==> src/rtl/pwm_multi_channel.sv <==
// -----------------------------------------------------------------------------
// pwm_multi_channel
//
// Multi-channel PWM generator for the filter/actuator output stage. All
// channels share one period counter. The period length and the counting style
// (edge- or center-aligned) are taken from the inputs only at a reload. Each
// channel has a shadow duty register that software may write at any time. The
// active duty register picks up the shadow value only at a reload, so an
// output never changes its duty in the middle of a period.
//
// A reload happens in every cycle with enable low, and at the period boundary
// while enabled. While disabled, the block therefore sits in its reload state
// with cnt=0. The first enabled cycle then counts from 0 using the newest
// shadow, period and mode values.
//
// Ports:
//   clk           system clock
//   reset         asynchronous, active-high reset
//   enable        run the counter; low holds the reload state with outputs low
//   period_val    period setting P (WIDTH bits), sampled only at reload
//   center_mode   0 = edge-aligned, 1 = center-aligned, sampled only at reload
//   duty_in       packed duty values, channel ch at [ch*WIDTH +: WIDTH]
//   duty_wr       per-channel write strobe into the duty shadow registers
//   pwm_out       registered PWM outputs, one per channel
//   period_start  one-cycle strobe on the first output cycle of each period
// -----------------------------------------------------------------------------
module pwm_multi_channel #(
    parameter int WIDTH    = 8,
    parameter int CHANNELS = 4
) (
    input  logic                      clk,
    input  logic                      reset,
    input  logic                      enable,
    input  logic [WIDTH-1:0]          period_val,
    input  logic                      center_mode,
    input  logic [CHANNELS*WIDTH-1:0] duty_in,
    input  logic [CHANNELS-1:0]       duty_wr,
    output logic [CHANNELS-1:0]       pwm_out,
    output logic                      period_start
);

    typedef enum logic {
        DIR_UP   = 1'b0,
        DIR_DOWN = 1'b1
    } dir_e;

    localparam logic [WIDTH-1:0] CNT_ONE  = WIDTH'(1);
    localparam logic [WIDTH-1:0] CNT_ZERO = '0;

    // Shared counter state and the period/mode captured at the last reload.
    logic [WIDTH-1:0] cnt_q,    cnt_d;
    dir_e             dir_q,    dir_d;
    logic [WIDTH-1:0] period_q, period_d;
    logic             mode_q,   mode_d;

    // Per-channel shadow (software-visible) and active (compared) duties.
    logic [WIDTH-1:0] shadow_q [CHANNELS];
    logic [WIDTH-1:0] shadow_d [CHANNELS];
    logic [WIDTH-1:0] duty_q   [CHANNELS];
    logic [WIDTH-1:0] duty_d   [CHANNELS];

    logic [CHANNELS-1:0] pwm_q,    pwm_d;
    logic                pstart_q, pstart_d;

    logic boundary;
    logic reload;

    // -------------------------------------------------------------------------
    // Period boundary and reload detection
    // -------------------------------------------------------------------------
    // In edge mode the last count of a period is cnt==P. In center mode the
    // counter goes up to P-1, holds one cycle while it turns, and then comes
    // back down. The last count is therefore cnt==0 on the way down. When the
    // period is zero in center mode, the up and down halves are both empty,
    // so every cycle is a boundary.
    always_comb begin
        // NOTE: every signal driven here gets a default value before any
        // branch. A path that leaves a signal unassigned would infer a latch.
        boundary = 1'b0;
        if (!mode_q) begin
            boundary = (cnt_q == period_q);
        end else if (period_q == CNT_ZERO) begin
            boundary = 1'b1;
        end else begin
            boundary = (dir_q == DIR_DOWN) && (cnt_q == CNT_ZERO);
        end
        reload = !enable || boundary;
    end

    // -------------------------------------------------------------------------
    // Counter next state
    // -------------------------------------------------------------------------
    // The counter never goes above period_q in edge mode and never goes above
    // period_q-1 in center mode. This holds even for P = 2^WIDTH-1, so the
    // WIDTH-bit counter cannot wrap.
    always_comb begin
        cnt_d    = cnt_q;
        dir_d    = dir_q;
        period_d = period_q;
        mode_d   = mode_q;
        if (reload) begin
            cnt_d    = CNT_ZERO;
            dir_d    = DIR_UP;
            period_d = period_val;
            mode_d   = center_mode;
        end else if (!mode_q) begin
            cnt_d = cnt_q + CNT_ONE;
        end else if (dir_q == DIR_UP) begin
            // At the top of the up-count, turn around and repeat the same
            // count once. This makes the waveform symmetric about the middle
            // of the period.
            if (cnt_q == period_q - CNT_ONE) begin
                dir_d = DIR_DOWN;
            end else begin
                cnt_d = cnt_q + CNT_ONE;
            end
        end else begin
            cnt_d = cnt_q - CNT_ONE;
        end
    end

    // -------------------------------------------------------------------------
    // Duty registers
    // -------------------------------------------------------------------------
    // A write in the reload cycle goes straight to the active register as well
    // as to the shadow. This lets a write that arrives exactly at the boundary
    // take effect in the very next period.
    always_comb begin
        for (int ch = 0; ch < CHANNELS; ch++) begin
            shadow_d[ch] = shadow_q[ch];
            duty_d[ch]   = duty_q[ch];
            if (duty_wr[ch]) begin
                shadow_d[ch] = duty_in[ch*WIDTH +: WIDTH];
            end
            if (reload) begin
                duty_d[ch] = duty_wr[ch] ? duty_in[ch*WIDTH +: WIDTH] : shadow_q[ch];
            end
        end
    end

    // -------------------------------------------------------------------------
    // Output next state
    // -------------------------------------------------------------------------
    // Outputs are computed from the current count and the current active duty,
    // so pwm_out lags cnt by one cycle. period_start marks the cycle whose
    // count is the first count of a period. In center mode that count is
    // cnt==0 on the way up only.
    always_comb begin
        pwm_d = '0;
        for (int ch = 0; ch < CHANNELS; ch++) begin
            pwm_d[ch] = enable && (cnt_q < duty_q[ch]);
        end
        pstart_d = enable && (cnt_q == CNT_ZERO) && (!mode_q || (dir_q == DIR_UP));
    end

    // -------------------------------------------------------------------------
    // State registers
    // -------------------------------------------------------------------------
    always_ff @(posedge clk or posedge reset) begin
        if (reset) begin
            cnt_q    <= CNT_ZERO;
            dir_q    <= DIR_UP;
            period_q <= CNT_ZERO;
            mode_q   <= 1'b0;
            pwm_q    <= '0;
            pstart_q <= 1'b0;
        end else begin
            // NOTE: clocked state uses non-blocking assignments. All registers
            // then update together from the values present before the edge,
            // whatever order the statements are written in.
            cnt_q    <= cnt_d;
            dir_q    <= dir_d;
            period_q <= period_d;
            mode_q   <= mode_d;
            pwm_q    <= pwm_d;
            pstart_q <= pstart_d;
        end
    end

    // NOTE: the duty arrays are reset on purpose. After a reset the outputs
    // must stay low until software writes new duties, so neither the shadow
    // nor the active copy may keep a stale value.
    always_ff @(posedge clk or posedge reset) begin
        if (reset) begin
            for (int ch = 0; ch < CHANNELS; ch++) begin
                shadow_q[ch] <= CNT_ZERO;
                duty_q[ch]   <= CNT_ZERO;
            end
        end else begin
            for (int ch = 0; ch < CHANNELS; ch++) begin
                shadow_q[ch] <= shadow_d[ch];
                duty_q[ch]   <= duty_d[ch];
            end
        end
    end

    assign pwm_out      = pwm_q;
    assign period_start = pstart_q;

endmodule

==> config.mk <==
export PLATFORM = ihp-sg13g2
export DESIGN_NAME = pwm_multi_channel
export DESIGN_NICKNAME = d
export VERILOG_FILES = /design/src/rtl/pwm_multi_channel.sv
export SDC_FILE = /design/constraint.sdc
export NUM_CORES = 1
export LEC_CHECK = 0
export BUFFER_PORTS_ARGS = -buffer_cell sg13g2_buf_2
export CORE_MARGIN = 25
export CORE_UTILIZATION = 45
export DETAILED_ROUTE_END_ITERATION = 12
export GPL_ROUTABILITY_DRIVEN = 0
export GPL_TIMING_DRIVEN = 0
export HOLD_SLACK_MARGIN = 0.03
export PLACE_DENSITY_LB_ADDON = 0.15
export SLEW_MARGIN = 40
export SYNTH_ARGS = -nofsm -noshare
export SYNTH_HDL_FRONTEND = slang
export SYNTH_SLANG_ARGS = --single-unit
export TNS_END_PERCENT = 1
==> constraint.sdc <==
create_clock -name clk -period 2.5 [get_ports clk]
set_input_delay 0.25 -clock clk [delete_from_list [all_inputs] [get_ports clk]]
set_output_delay 0.25 -clock clk [all_outputs]
set_load 0.005 [all_outputs]
**Word level (Yosys, flattened, before mapping)**

Index checks and enable logic that the tools add are counted.

- $add $sub $neg: 3
- Multiply operators: 0
- Div/mod/pow operators: 0
- $lt $le $gt $ge: 4
- Equal/unequal tests: 3
- Shift-type cells: 0
- Muxes and demuxes: 14
- Bitwise operators: 1
- Reductions and logical operators: 14

Operator list:

| cell | count |
|---|---|
| 2-to-1 mux 8 bit | 8 |
| less-than comparator 8 bit | 4 |
| equality test 8 bit | 2 |
| logical NOT 8 bit | 2 |
| subtractor 8 x 1 -> 8 bit, second input constant | 2 |
| adder 8 x 1 -> 8 bit, second input constant | 1 |
| logical AND 1 bit | 7 |
| 2-to-1 mux 1 bit | 6 |
| != test 4 bit, second input constant | 1 |
| logical NOT 1 bit | 2 |
| logical OR 1 bit | 2 |
| nonzero test 2 bit | 1 |
| NOT 1 bit | 1 |

- Register bits: 87
- Latch bits: 0
- Bits in writable memories: 0
- Memory bits (read-only): 0
- Bits of input ports: 48
- Word-level logic and storage cells: 53
- Memories kept: 0

**Logic depth before layout (Yosys ltp)**

Gate-level depths: netlist of run 1.

- Depth in word-level cells: 6
- Depth in mapped cells: 10
- Gate-level depth less buffers: 7

**Worst setup path before layout of run 1**

No wires, ideal clock.

- Path kind: reg-to-reg
- Start: register cnt_q[4]
- End: register cnt_q[4]
- Data arrival time: 1329 ps
- Data required time: 2373 ps
- Slack: 1044 ps
- Stages on the path, launching flop included: 11
- Path buffers: 3
- Cells stage by stage: dfrbpq_1 -> buf_16 -> xor2_1 -> or4_1 -> nor4_2 -> nor2_2 -> and4_1 -> buf_8 -> nand2b_2 -> buf_8 -> o21ai_1

- Longest elaborated chain between the ends: 6

RTL lines:

| element | RTL line | source |
|---|---|---|
| from (decl) | 51 | `logic [WIDTH-1:0] cnt_q, cnt_d;` |
| from (signal assigned) | 171 | `cnt_q <= cnt_d;` |
| parallel branches: the longest is 6 deep, another holds adder 8 x 1 -> 8 bit | -- |  |

Several ways; the timed one is not identified. The select of a mux whose other input is x is not followed.
A chain may end at the register's enable or synchronous reset.

**Worst setup path after layout of run 1**

- Start: register cnt_q[0]
- End: register duty_q[8] (netlist bit)

- Longest elaborated chain between the ends: 5

RTL lines:

| element | RTL line | source |
|---|---|---|
| logical NOT 8 bit | 85 | `boundary = (dir_q == DIR_DOWN) && (cnt_q == CNT_ZERO);` |
| logical AND 1 bit | 85 |  |
| 2-to-1 mux 1 bit | 82 | `end else if (period_q == CNT_ZERO) begin` |
| 2-to-1 mux 1 bit (*) | 80 | `if (!mode_q) begin` |
| logical OR 1 bit (*) | 87 | `reload = !enable \|\| boundary;` |
| to (signal, indexed assignment) | 192 | `duty_q[ch] <= duty_d[ch];` |
| to (decl) | 59 | `logic [WIDTH-1:0] duty_q [CHANNELS];` |

Mark *: on every way between the ends. The rest lies on a longest branch, timed or not.

==> metrics, run 1 <==
H-tree depth 4; setup violators final 0; Mapped Area between 0.007 and 0.008 sq mm; startpoint class of the critical path register; Crit Path Class reg2reg; Worst Path Required roughly 2.7 ns; total of max-cap violations 0; chip width about 180 um; vias per inst 6.30; DP Wirelength around 12000 um; reg2reg setup slack 0.45 ns; Iteration-0 DRC Markers 136; Reg2Reg Depth 12; hold_buf cts 0; total track usage 0.0645; starting density of the core 0.469; Distinct cells, synth 32; leading cell type in the layout, fill and taps excluded dfrbpq_1; # diodes 0; nets approximately 560; clk_skew between 0.01 and 0.015 ns; Routed wire per std cell 30.0 um; TritonCTS clock tree done; commonest cells after routing, fill and taps aside dfrbpq_1, mux2_1, buf_2, buf_1, inv_1; fmax around 490 MHz; WP data arrival 2.26 ns; # DRC 0; post-synthesis sequential area ratio 0.534; maximum vdd ir drop 4540 uV; WL final around 15000 um; site row count 34; first-pass GRT wire length between 20000 and 25000 um; placement-stage cell area about 0.0086 sq mm; clock sink count 87; CP endpoint kind register; Worst-Skew Late Latency roughly 0.34 ns; worst hold path stage count 3; clock buffer depth 2; PwrDens roughly 360 mW/mm^2; Synth warnings 1; outcome complete, but fails checks; clk root buf buf_4; Worst Hold Class in2reg; Max Slew Vio Count 0; pin count of the biggest net entering global routing 17; initial antenna violation count 0; core box area 0.0170 sq mm; max-fanout violation count 1; Final ANT Viol Nets 0; Layout Area Growth over Synthesis 13.7%; minimum clock period after layout approximately 2.1 ns; Core Util, Final 0.533; syn nets 460; Cells after Synth just over 400; I/O pin cnt between 50 and 60; RSZ-0062 raised after global routing false; well tap count 0; violated checks max-fanout violations; via count ~3300; Critical Path Fanout Max 8; number of synthesized register bits between 80 and 90; Overflow after GRT 0; share of cells above drive strength 1 0.169; final instance area about 0.0091 sq mm; Mapped Avg Cell Area 19.4 sq um; clock-pin slew on the worst setup and hold paths 0.04 ns; post-CTS resize count 0; Worst Max-Slew Pin Slew approximately 0.3 ns; post-CTS setup buffer count 0; I/O Buffers 47; Pleak 552 nW; number of global-route vias before repair 3376; Tcrit/Tclk final 0.820; die height between 150 and 200 um; Final Hold Fails 0; Rel. slew slack 0.877; DR pass1 iterations 4; TritonCTS Buffers 17; Die Area 0.0335 sq mm
==> synthesized netlist by cell type <==
master	instances	share of area
a21oi_1	20	0.023
nor2_2	1	0.0014
nor4_1	5	0.0068
a221oi_1	10	0.018
nand2b_1	17	0.019
nor2b_1	10	0.011
dfrbpq_1	87	0.53
nor3_1	4	0.0045
nand2_1	19	0.017
nand4_1	6	0.0082
inv_1	24	0.016
buf_8	5	0.015
or4_1	2	0.0036
o21ai_1	32	0.036
a21o_1	4	0.0064
buf_2	2	0.0023
nand2b_2	2	0.0036
buf_1	14	0.013
a22oi_1	7	0.0095
buf_4	8	0.015
nor4_2	4	0.011
nand3b_1	3	0.0048
nand3_1	7	0.0080
and3_1	1	0.0016
xnor2_1	5	0.0091
xor2_1	5	0.0091
or2_1	8	0.0091
and4_1	3	0.0055
buf_16	1	0.0057
and2_1	7	0.0080
mux2_1	61	0.14
nor2_1	28	0.025
==> stage by stage <==
stage / std cells / hold WS [ns] / setup WS [ns] / setup TNS [ns] / total power [mW]
after floorplan: 412 / 0.272 / 0.537 / 0 / 2.32
after global placement: 459 / 0.293 / -0.0585 / -3.27 / 2.42
after detailed placement: 490 / 0.298 / 0.485 / 0 / 2.43
after CTS: 516 / 0.0804 / 0.469 / 0 / 3.29
after global routing: 516 / 0.0535 / 0.279 / 0 / 3.40
final: 516 / 0.0887 / 0.450 / 0 / 3.27
==> state kept, by name, summed over array words and instances, names as in the netlist <==
register,flops
period_start,1
dir_q,1
mode_q,1
cnt_q,8
pwm_out,4
duty_q,32
period_q,8
shadow_q,32
==> routing by layer <==
| layer | GRT usage | routed length [um] |
|---|---|---|
| Metal2 | 0.163 | 8190 |
| Metal3 | 0.101 | 6780 |
| Metal4 | 0.000800 | 511 |
| Metal5 | 0 | 5 |
==> cell families (layout without fill, tap and decap cells) <==
group,after synthesis,after routing,share of synthesized area
mux,61,61,0.139
simple gates,127,127,0.149
xor+xnor,10,10,0.0182
compound gates,73,73,0.0932
buf+inv,54,158,0.0664
flops,87,87,0.534
==> cell type report <==
class	instances	area (sq um)
buffer	30	399
clock buffer	17	392
clock inverter	9	49.0
fill	942	7950
inverter	24	131
multi-input combinational	271	3190
sequential	87	4260
timing repair buffer	78	651
==> worst paths after layout <==
path / start / end
worst min register to register: duty_q[10] / duty_q[10]
worst max-delay path: cnt_q[0] / duty_q[8]
worst min-delay path: center_mode / mode_q
min in group asynchronous: reset / shadow_q[5]
worst max register to register: cnt_q[0] / duty_q[8]
max in group asynchronous: reset / shadow_q[13]
==> power by group <==
group          internal (mW)  switching, mW
clock network          0.494          0.367
registers               2.02         0.0486
logic                  0.176          0.164
==> worst max-delay path: stages (launching register included) <==
cell and delay [ns]:
dfrbpq_1 0.17, buf_4 0.07, buf_1 0.18, nor4_2 0.23, nand3_1 0.18, nor3_1 0.24
nor3_1 0.11, buf_8 0.11, buf_8 0.07, buf_1 0.16, buf_4 0.13, buf_1 0.16
a21oi_1 0.11
Note: power is estimated with default switching activity, not from simulation.
==> run 2, diff against run 1 <==
Clock period 2.5 ns to 1.8 ns, I/O delays scaled along.
==> run 2 against run 1 <==
  * Sequential cell count unchanged
  * Utilization increased by 3.1 points
  * Critical path type unchanged
  * Fmax increased by 20%
  * The flow still finishes with violations (max-fanout violations)
  * Largest cell class unchanged
  * Global-route usage increased by 0.091 points
==> metrics, run 2 (synthesized netlist as in run 1, its figures left out) <==
TritonCTS clock tree done; minimum clock period after layout 1.71 ns (-0.340 ns); violated checks max-fanout violations; dpl ws -0.201 ns (-0.687 ns); clk root buf buf_4; commonest cells after routing, fill and taps aside dfrbpq_1, mux2_1, buf_2, buf_1; Final Hold Fails 0 (unchanged); clock buffer depth 2 (unchanged); outcome complete, but fails checks; fmax 585 MHz (+20%); Largest regs duty_q: 32 flops, shadow_q: 32 flops; pin count of the biggest net entering global routing 17 (unchanged); total track usage 0.0654 (+0.000906); CP endpoint kind register; first-pass GRT wire length 24400 um (+2.1%); core box area 0.0170 sq mm (unchanged); Placed Instances 491 (+0.20%); Worst Hold Class in2reg; well tap count 0 (unchanged); vias per inst 6.13 (-2.7%); Worst-Skew Late Latency 0.34 ns (about the same); Die Area 0.0335 sq mm (unchanged); Max Slew Vio Count 0 (unchanged); Crit Path Class reg2reg; RR Startpoint period_q[0]; initial antenna violation count 0 (unchanged); number of global-route vias before repair 3544 (+5.0%); total of max-cap violations 0 (unchanged); H-tree depth 4 (unchanged); die height 183 um (unchanged); clk_skew 0.00707 ns (-0.00442 ns); site row count 34 (unchanged); via count 3379 (+3.9%); Worst Path Required 1.99 ns (-0.72 ns); clock sink count 87 (unchanged); RSZ-0062 raised after global routing true; leading cell type in the layout, fill and taps excluded dfrbpq_1; setup violators final 0 (unchanged); Routed wire per std cell 28.7 um (-4.5%); RR Endpoint cnt_q[4]; Final ANT Viol Nets 0 (unchanged); Iteration-0 DRC Markers 247 (+82%); DP Wirelength 12100 um (about the same); final setup margin 0.0895 ns (-0.360 ns); Reg2Reg Depth 11 (-1); WL final 15800 um (+2.0%); WP data arrival 1.90 ns (-0.36 ns); Critical Path Fanout Max 8 (unchanged); Rel. slew slack 0.897 (+0.0197); PwrDens 477 mW/mm^2 (+32%); chip width 183 um (unchanged); Overflow after GRT 0 (unchanged); maximum vdd ir drop 5610 uV (+23%); Pleak 532 nW (-3.6%); critical path startpoint period_q[0]; Worst Max-Slew Pin Slew 0.258 ns (-0.0494 ns); Critical Path End cnt_q[4]; TritonCTS Buffers 17 (unchanged); share of cells above drive strength 1 0.178 (+0.00925); # DRC 0 (unchanged); # diodes 0 (unchanged); starting density of the core 0.469 (unchanged); max-fanout violation count 1 (unchanged); startpoint class of the critical path register; Layout Area Growth over Synthesis 20.3%; DR pass1 iterations 4 (unchanged); fin cells 551 (+6.8%); Core Util, Final 0.564 (+0.0308); nets 592 (+6.3%); I/O Buffers 47 (unchanged); reg2reg setup slack 0.09 ns (-0.36 ns); clock-pin slew on the worst setup and hold paths 0.03 ns (about the same); Tcrit/Tclk final 0.950 (+0.130); I/O pin cnt 53 (unchanged)
==> run 2: changes by cell type in the layout (fill, tap and decap cells not counted), sizes merged <==
cell / previous run / this run
buf: 125 / 136
dlygate4sd3: 0 / 24
==> run 2: metal layers <==
metal	wire, um	share of wire	global-route usage	vias to the layer above
Metal5	4	0.00025	0	-
Metal4	444	0.028	0.00107	2
Metal3	6920	0.44	0.105	72
Metal2	8440	0.53	0.162	1532
Metal1	-	-	-	1773
==> run 2: worst min path at each step <==
stage	end	depth (start not counted)	from	slack (ns)
after global routing	shadow_q[10]	2	duty_in[18]	0.03
after floorplan	duty_q[8]	2	duty_q[8]	0.27
after CTS	shadow_q[3]	2	duty_in[27]	0.03
after detailed placement	duty_q[9]	2	duty_q[9]	0.30
after global placement	duty_q[8]	2	duty_q[8]	0.29
final	shadow_q[10]	2	duty_in[18]	0.05
==> run 2: where the power goes <==
group | internal, mW | switching (mW)
Combinational | 0.280 | 0.237
Clock | 0.685 | 0.504
Sequential | 2.81 | 0.0664
Total | 3.77 | 0.807
==> run 2: timing repair <==
item,CTS,global route
hold endpoints to repair,11,13
setup buffers,3,7
resized for setup,5,9
setup endpoints to repair,37,34
pin swaps,2,8
hold buffers,11,13
==> run 2: through the flow <==
stage               hold slack (ns)  setup TNS (ns)  power (mW)  instance area (sq um)
floorplan                     0.272               0        3.22                   7980
global placement              0.293               0        3.35                   8410
detailed placement            0.298           -2.61        3.38                   8640
CTS                          0.0329               0        4.59                   9300
global route                 0.0320        -0.00791        4.75                   9600
finish                       0.0529               0        4.58                   9600
==> run 2: cell type report <==
type                       count  area [sq um]
clock inverter                 9          49.0
clock buffer                  17           392
multi-input combinational    271          3200
fill                         919          7430
buffer                        30           399
sequential                    87          4260
inverter                      24           132
timing repair buffer         113          1170
==> run 2: critical path, cell delays in order, from the launching register on <==
cell and delay [ns]:
dfrbpq_1 0.18, buf_8 0.08, nor4_2 0.24, nand2b_2 0.13, nand4_1 0.08, nand4_1 0.20
and4_1 0.17, buf_8 0.08, buf_4 0.09, nand2b_2 0.12, buf_8 0.09, o21ai_1 0.11
==> run 3, diff against run 2 <==
Settings changed: ABC_AREA set to 1, CTS_CLUSTER_DIAMETER set to 200.
==> run 3 against run 2 <==
  * The run still ends with max-fanout violations unresolved
  * Fmax grew 0.22%
  * Power grew 3.0%
  * Non-clock buffer count shrank 8
  * Wire length grew 2.8%
  * Utilization shrank 1.2 points
  * Critical path type unchanged
  * Critical endpoint is now duty_q[5]
  * Largest cell class unchanged
==> metrics, run 3 <==
reg2reg setup slack 0.09 ns (about the same); Metal3 WL 7050 um (+1.9%); fmax 586 MHz (+0.22%); I/O Buffers 47 (unchanged); Primary FF master, synth dfrbpq_1; DP Wirelength 12000 um (-0.67%); top post-synthesis cells by count dfrbpq_1, nand2_1, o21ai_1, inv_1, nor2_1; Tcrit/Tclk final 0.948 (-0.00207); clk root buf buf_4; Cells after Synth 473 (+15%); chip width 184 um (+0.42%); Worst Max-Slew Pin Slew 0.243 ns (-0.0151 ns); Fill cells 1012 (+10%); WL final 16300 um (+2.8%); dpl ws -0.499 ns (-0.298 ns); clock buffer depth 2 (unchanged); # diodes 0 (unchanged); share of cells above drive strength 1 0.195 (+0.0172); highest routed layer Metal5; maximum vdd ir drop 8900 uV (+59%); Overflow after GRT 0 (unchanged); total of max-cap violations 0 (unchanged); startpoint class of the critical path register; Largest regs duty_q: 32 flops, shadow_q: 32 flops; Iteration-0 DRC Markers 152 (-38%); via count 3555 (+5.2%); well tap count 0 (unchanged); Core Util, Final 0.551 (-0.0122); number of synthesized register bits 87 (unchanged); Max stage delay on crit path 0.19 ns (-0.05 ns); Layout Area Growth over Synthesis 20.6%; starting density of the core 0.457 (-0.0114); Worst-Skew Late Latency 0.34 ns (about the same); clock sink count 87 (unchanged); Pwr Total 4.72 mW (+3.0%); PwrDens 485 mW/mm^2 (+1.5%); first-pass GRT wire length 25200 um (+3.2%); Fin Setup TNS 0 ns (unchanged); Mapped Avg Cell Area 17.1 sq um (-12%); most common cell in the netlist dfrbpq_1; clk_skew 0.00621 ns (-0.000854 ns); Worst Path Required 2.01 ns (+0.02 ns); Critical Path Fanout Max 8 (unchanged); Metal2 wire length 8740 um (+3.7%); post-synth top area share 0.528 (-0.00608); post-synth top area cell dfrbpq_1; Distinct cells, synth 25 (-22%); syn nets 521 (+13%); setup violators final 0 (unchanged); Pleak 554 nW (+4.2%); vias per inst 5.83 (-5.0%); leading cell type in the layout, fill and taps excluded dfrbpq_1; Max Slew Vio Count 0 (unchanged); CP endpoint kind register; Crit Path Class reg2reg; minimum clock period after layout 1.71 ns (-0.00373 ns); pin count of the biggest net entering global routing 17 (unchanged); RSZ-0062 raised after global routing true; commonest cells after routing, fill and taps aside dfrbpq_1, nand2_1, inv_1, o21ai_1, buf_2; I/O pin cnt 53 (unchanged); Rel. slew slack 0.903 (+0.00603); delay-heaviest family, CP buffers and inverters; H-tree depth 4 (unchanged); TritonCTS Buffers 17 (unchanged); Final ANT Viol Nets 0 (unchanged); number of global-route vias before repair 3763 (+6.2%); DR pass1 iterations 4 (unchanged); post-synthesis sequential area ratio 0.528 (-0.00608); Routed wire per std cell 26.6 um (-7.1%); Final Hold Fails 0 (unchanged); core box area 0.0177 sq mm (+3.7%); clock-pin slew on the worst setup and hold paths 0.04 ns (about the same); final setup margin 0.0932 ns (+0.00373 ns); Mapped Area 0.00807 sq mm (+1.2%); Metal4 WL 428 um (-3.6%); total track usage 0.0667 (+0.00128); Die Area 0.0338 sq mm (+0.84%); TritonCTS clock tree done; WP data arrival 1.91 ns (about the same); outcome complete, but fails checks; violated checks max-fanout violations; initial antenna violation count 0 (unchanged); max-fanout violation count 1 (unchanged); site row count 35 (+2.9%); die height 184 um (+0.42%); # DRC 0 (unchanged); Synth area leaders dfrbpq_1, mux2_1, nand2_1, o21ai_1, inv_1; Worst Hold Class in2reg; Synth warnings 1 (unchanged); CP max stage cell dfrbpq_1; hold_ws 0.0572 ns (+0.00436 ns); nets 651 (+10%); crit-path cells buf_8, buf_4, nor2_1, nand2_2, nor2_2, nand3_1, nor2_2, nand2_2, nand3_1, buf_8, buf_16, buf_4, buf_16, buf_4, nand2_2, o21ai_1; CP bufs+invs 7 (+3)
==> run 3: stage by stage <==
step	instance area, sq um	cells
6_report	9730	610
5_1_grt	9730	610
4_1_cts	9350	586
3_5_place_dp	8730	551
3_3_place_gp	8500	520
2_1_floorplan	8070	473
==> run 3: layout make-up <==
class / instances / area (sq um) / area share
repair buffers: 111 / 1210 / 0.124
flip-flops and latches: 87 / 4260 / 0.438
clock inverters: 9 / 49.0 / 0.00503
inverters: 54 / 303 / 0.0311
clock buffers: 17 / 392 / 0.0403
multi-input cells: 308 / 3070 / 0.315
plain buffers: 24 / 450 / 0.0462
==> run 3: per-layer routing <==
layer,GRT usage,up-vias
Metal4,0,4
Metal3,0.107,75
Metal5,0,-
Metal1,-,1885
Metal2,0.166,1591
==> run 3: final timing paths <==
| kind | cells past startpoint | to | start |
|---|---|---|---|
| max in group asynchronous | 5 | duty_q[16] | reset |
| worst max register to register | 16 | duty_q[5] | cnt_q[3] |
| worst min-delay path | 2 | shadow_q[28] | duty_in[4] |
| worst min register to register | 2 | dir_q | dir_q |
| worst max-delay path | 16 | duty_q[5] | cnt_q[3] |
| min in group asynchronous | 3 | shadow_q[3] | reset |
==> run 3: what timing repair did <==
item                                    4_1_cts  5_1_grt
pin swaps                                     0        7
setup buffers                                 0        7
hold buffers                                  9       17
hold endpoints to repair                      9       17
endpoints found under the setup margin       45       28
resized for setup                            12        9
==> run 3: power breakdown <==
group | internal [mW] | switching (mW)
Combinational | 0.295 | 0.316
Sequential | 2.83 | 0.0654
Clock | 0.686 | 0.527
Total | 3.81 | 0.908
==> run 3: logic make-up (layout without fill, tap and decap cells) <==
logic type                after synthesis  in the layout  share of synthesized area
buffers and inverters                  78            215                     0.0926
AOI/OAI and AO/OA                      85             85                      0.101
xor gates and xnor gates               17             17                     0.0306
DFF                                    87             87                      0.528
muxes                                  32             32                     0.0719
and+or+nand+nor                       174            174                      0.176
